===== config.mk =====
export PLATFORM = asap7
export DESIGN_NAME = bsg_sipo
export DESIGN_NICKNAME = d
export VERILOG_FILES = /design/src/rtl/bsg_sipo.sv
export SDC_FILE = /design/constraint.sdc
export NUM_CORES = 1
export LEC_CHECK = 0
export BUFFER_PORTS_ARGS = -buffer_cell BUFx2_ASAP7_75t_R
export CAP_MARGIN = 30
export CORE_MARGIN = 2
export CORE_UTILIZATION = 32
export CORNER = WC
export CTS_BUF_LIST = BUFx16f_ASAP7_75t_R
export DETAILED_ROUTE_END_ITERATION = 6
export GPL_TIMING_DRIVEN = 0
export SYNTH_ARGS = -nofsm -noshare
export SYNTH_HDL_FRONTEND = slang
export SYNTH_SLANG_ARGS = --single-unit

===== constraint.sdc =====
# times in ps, capacitances in fF
create_clock -name clk_i -period 292 [get_ports clk_i]
set_clock_uncertainty 10 [all_clocks]
set_input_delay 29.2 -clock clk_i [delete_from_list [all_inputs] [get_ports clk_i]]
set_output_delay 29.2 -clock clk_i [all_outputs]
set_load 1 [all_outputs]

===== src/rtl/bsg_sipo.sv =====
// Serial-in parallel-out deserializer, LSB first; BSG_SIPO_PARITY_EN appends an even-parity bit per frame.
// Latency: word visible the cycle after its last serial bit is accepted; sustains 1 bit/cycle.
// Backpressure: only the final frame bit stalls (buffer full and not yumi'd); earlier bits always accepted.
module bsg_sipo #(
    parameter int width_p = 8
) (
    input  logic               clk_i,
    input  logic               reset_n_i,
    input  logic               valid_i,
    output logic               yumi_o,
    input  logic               data_i,
    output logic               valid_o,
    input  logic               yumi_i,
    output logic [width_p-1:0] data_o
`ifdef BSG_SIPO_PARITY_EN
    ,
    output logic               parity_err_o
`endif
);

`ifdef BSG_SIPO_PARITY_EN
    localparam int frame_lp = width_p + 1;
`else
    localparam int frame_lp = width_p;
`endif
    localparam int cnt_w_lp = $clog2(frame_lp);
    localparam logic [cnt_w_lp-1:0] last_cnt_lp = cnt_w_lp'(frame_lp - 1);

    logic [width_p-1:0]  shift_r;
    logic [width_p-1:0]  shift_in;
    logic [cnt_w_lp-1:0] cnt_r;
    logic [width_p-1:0]  out_r;
    logic                out_v_r;
    logic                last;
    logic                stall;
    logic                frame_done;

    assign last       = (cnt_r == last_cnt_lp);
    assign stall      = last && out_v_r && !yumi_i;
    assign yumi_o     = valid_i && !stall && reset_n_i;
    assign frame_done = yumi_o && last;

    // Partial frame with the incoming bit merged at its position; a parity bit
    // lands past the word and leaves the data bits untouched.
    always_comb begin
        shift_in = shift_r;
        for (int k = 0; k < width_p; k++) begin
            if (int'(cnt_r) == k) begin
                shift_in[k] = data_i;
            end
        end
    end

    always_ff @(posedge clk_i or negedge reset_n_i) begin
        if (!reset_n_i) begin
            shift_r <= '0;
            cnt_r   <= '0;
        end else if (yumi_o) begin
            if (last) begin
                cnt_r <= '0;
            end else begin
                shift_r <= shift_in;
                cnt_r   <= cnt_r + cnt_w_lp'(1);
            end
        end
    end

    // A completing frame takes priority over the consume, so a same-cycle
    // yumi_i reloads the buffer without a bubble.
    always_ff @(posedge clk_i or negedge reset_n_i) begin
        if (!reset_n_i) begin
            out_r   <= '0;
            out_v_r <= 1'b0;
        end else if (frame_done) begin
            out_r   <= shift_in;
            out_v_r <= 1'b1;
        end else if (yumi_i) begin
            out_v_r <= 1'b0;
        end
    end

`ifdef BSG_SIPO_PARITY_EN
    logic parity_err_r;

    always_ff @(posedge clk_i or negedge reset_n_i) begin
        if (!reset_n_i) begin
            parity_err_r <= 1'b0;
        end else if (frame_done) begin
            parity_err_r <= (^shift_r) ^ data_i;
        end
    end

    assign parity_err_o = parity_err_r;
`endif

    assign valid_o = out_v_r;
    assign data_o  = out_r;

endmodule


==> run metrics <==
H-Tree Depth=1; HPWL after DPL=216 um; CTS Buf Count=3; HP Class=in2reg; Slowest-stage cell, CP=DFFASRHQNx1; Final nets=between 150 and 200; number of global-route vias before repair=~1000; max_slew headroom=just under 60%; Critical Path AT=279 ps; DRC Markers=0; wire length on M4=21 um; Ports=15; final instance area=21.5 um2; CTS max path bufs=2; CTS tree=built; clk sinks=19; FF-to-FF path depth=5; Pint=0.257 mW; P per Cell Area=around 18000 nW/um2; CP max stage delay=~97 ps; final hold viol count=0; # port buffers=14; total gr overflow=0; via count=roughly 1100; Crit. End Element=output port; Leak Pwr=between 200 and 250 nW; drt wl/cell=1.54 um; Starting Density=between 30% and 40%; first-pass GRT wire length=~500 um; Ant. Diodes=0; WHS Path Cells=3; core area=roughly 44 um2; Routed Antenna Nets=0; Tightest Pin Transition=between 100 and 150 ps; Post-Syn Area=around 15 um2; DRT iter0 DRCs=17; register area=a little over 7 um2; Clock Power Share=20.3%; fmax=3140 MHz; pin count of the biggest net entering global routing=20; Rows=24; drt pass-1 iters=2; fin util=48.7%; gpl congestion=between 0.4 and 0.5; die width=between 10 and 15 um; total count of max-transition violations in the final report=0; total power=~0.39 mW; critical path launch point type=flip-flop; root buffer cell=BUFx16f; post-route setup slack=-26.2 ps; Worst EP required=between 200 and 300 ps; share of post-route cells with drive strength above 1=between 30 and 40%; Max Cap Violations=0; post-DR vias/cell=~5.3; Unique masters post-synth=24; Sw Share=between 30 and 40%; min cycle time layout=318 ps; chip height=approximately 11 um; Syn Inst Count=104; total wire length=approximately 310 um; Seq pwr share=approximately a third; sequential area share after synthesis=a little under half; status=complete, but fails checks; critical-path cell list=OR3x2 -> AO21x2 -> BUFx3; M3 wire length=approximately 150 um; M2 WL=between 100 and 150 um; Total GRT Usage=3.20%; Area growth, synth to finish=41.1%; Top Metal Used=M5; Warnings, synthesis=1; Mean Syn Cell Area=between 0.1 and 0.15 um2; Worst-Skew Late Latency=50 ps; Yosys reg bits=19; Fillers=228; crit-path max FO=2; Switch Pwr=between 0.1 and 0.15 mW; Die ar.=119 um2; RSZ-0062 raised after global routing=yes; part of the power in combinational logic=about half; Max VDD drop=3.73 mV; dpl cell area=18.4 um2; Finish-stage setup viols=18; Final period util=109%; violated checks=setup timing; commonest cells after routing, fill and taps aside=19 x BUFx2, 19 x DFFASRHQNx1, 19 x TIEHIx1; area of the multi-input gates=6.68 um2; CP Class=reg2out; clock transition at the registers of the reported paths=14 ps
## worst paths after layout
| kind | start | end | slack [ps] |
|---|---|---|---|
| worst min register to register | data_o[2]$_DFFE_PN0P_ | data_o[2]$_DFFE_PN0P_ | 75 |
| worst max register to register | cnt_r[1]$_DFFE_PN0P_ | shift_r[0]$_DFFE_PN0P_ | -22 |
| worst min-delay path | yumi_i | valid_o$_DFFE_PN0P_ | 4 |
| min in group asynchronous | reset_n_i | data_o[0]$_DFFE_PN0P_ | 26 |
| worst max-delay path | cnt_r[2]$_DFFE_PN0P_ | yumi_o | -26 |
| max in group asynchronous | reset_n_i | cnt_r[1]$_DFFE_PN0P_ | 213 |
## per-stage QoR
step | std cells | setup slack (ps) | TNS [ps] | hold WS, ps
2_1_floorplan | 122 | -27.0 | -138 | -9.05
3_3_place_gp | 184 | -67.6 | -736 | 35.8
3_5_place_dp | 184 | -68.5 | -777 | 37.1
4_1_cts | 202 | -44.2 | -688 | 4.94
5_1_grt | 203 | -33.7 | -455 | 5.16
6_report | 203 | -26.2 | -278 | 4.19
## per-layer routing
metal,up-vias,global-route usage (%)
M7,-,0
M6,0,0
M5,0,0.921
M4,7,1.29
M3,39,5.91
M2,597,7.44
M1,441,-
## cell families (layout without fill, tap and decap cells)
family,Yosys count,in the layout,synth area share [%]
flops,19,19,47.3
simple gates,30,30,21.0
xor+xnor,1,1,1.15
buf+inv,26,59,10.2
compound gates,27,27,20.0
other cells,1,19,0.287
## power groups by stage
| stage | clock, mW | sequential, mW | combinational (mW) |
|---|---|---|---|
| global placement | 0 | 0.125 | 0.141 |
| global route | 0.0821 | 0.124 | 0.198 |
| floorplan | 0 | 0.123 | 0.115 |
| detailed placement | 0 | 0.126 | 0.143 |
| CTS | 0.0792 | 0.122 | 0.167 |
| finish | 0.0789 | 0.122 | 0.187 |
## cells in the mapped netlist
cell / n / share of area [%]
DFFASRHQNx1: 19 / 47
INVx1: 19 / 5.5
AND4x1: 9 / 6.0
AO21x1: 8 / 4.6
AOI21x1: 8 / 6.1
OA21x2: 7 / 4.7
AND5x1: 4 / 3.1
BUFx2: 4 / 1.9
NAND2x1: 4 / 2.3
BUFx6f: 3 / 2.9
OR5x1: 3 / 2.3
AND2x2: 2 / 1.1
AND3x1: 2 / 1.1
OA31x2: 2 / 2.9
NAND2x2: 1 / 0.96
NAND3x1: 1 / 1.1
NOR2x1: 1 / 0.57
NOR3x1: 1 / 1.1
OA211x2: 1 / 0.77
OAI22x1: 1 / 0.96
OR3x2: 1 / 0.67
OR4x1: 1 / 0.67
TIEHIx1: 1 / 0.29
XNOR2x1: 1 / 1.1
## area by class of cell
class | instances | share of cell area, %
Sequential cell | 19 | 33.5
Multi-Input combinational cell | 58 | 31.1
Timing Repair Buffer | 32 | 13.4
Tap cell | 48 | 6.52
Clock buffer | 3 | 4.48
Inverter | 19 | 4.21
Tie cell | 19 | 3.87
Buffer | 4 | 2.72
Clock inverter | 1 | 0.204
## sequential cells by signal, summed over array words and instances (netlist names)
signal / count
shift_r: 7
valid_o: 1
data_o: 8
cnt_r: 3
## timing repair
action,in CTS,in global routing
cloned,1,1
endpoints found under the hold margin,20,0
hold buffers,2,0
setup buffers,12,2
setup endpoints to repair,19,20
resized for setup,12,22
pin swaps,2,10
## critical path, delay by kind of cell (launching register included)
kind                   cells  cell delay (ps)
buffers and inverters      1               29
and+or+nand+nor            1               62
AOI/OAI and AO/OA          1               41
DFF                        1               97
Power figures use the tool's default switching activity.
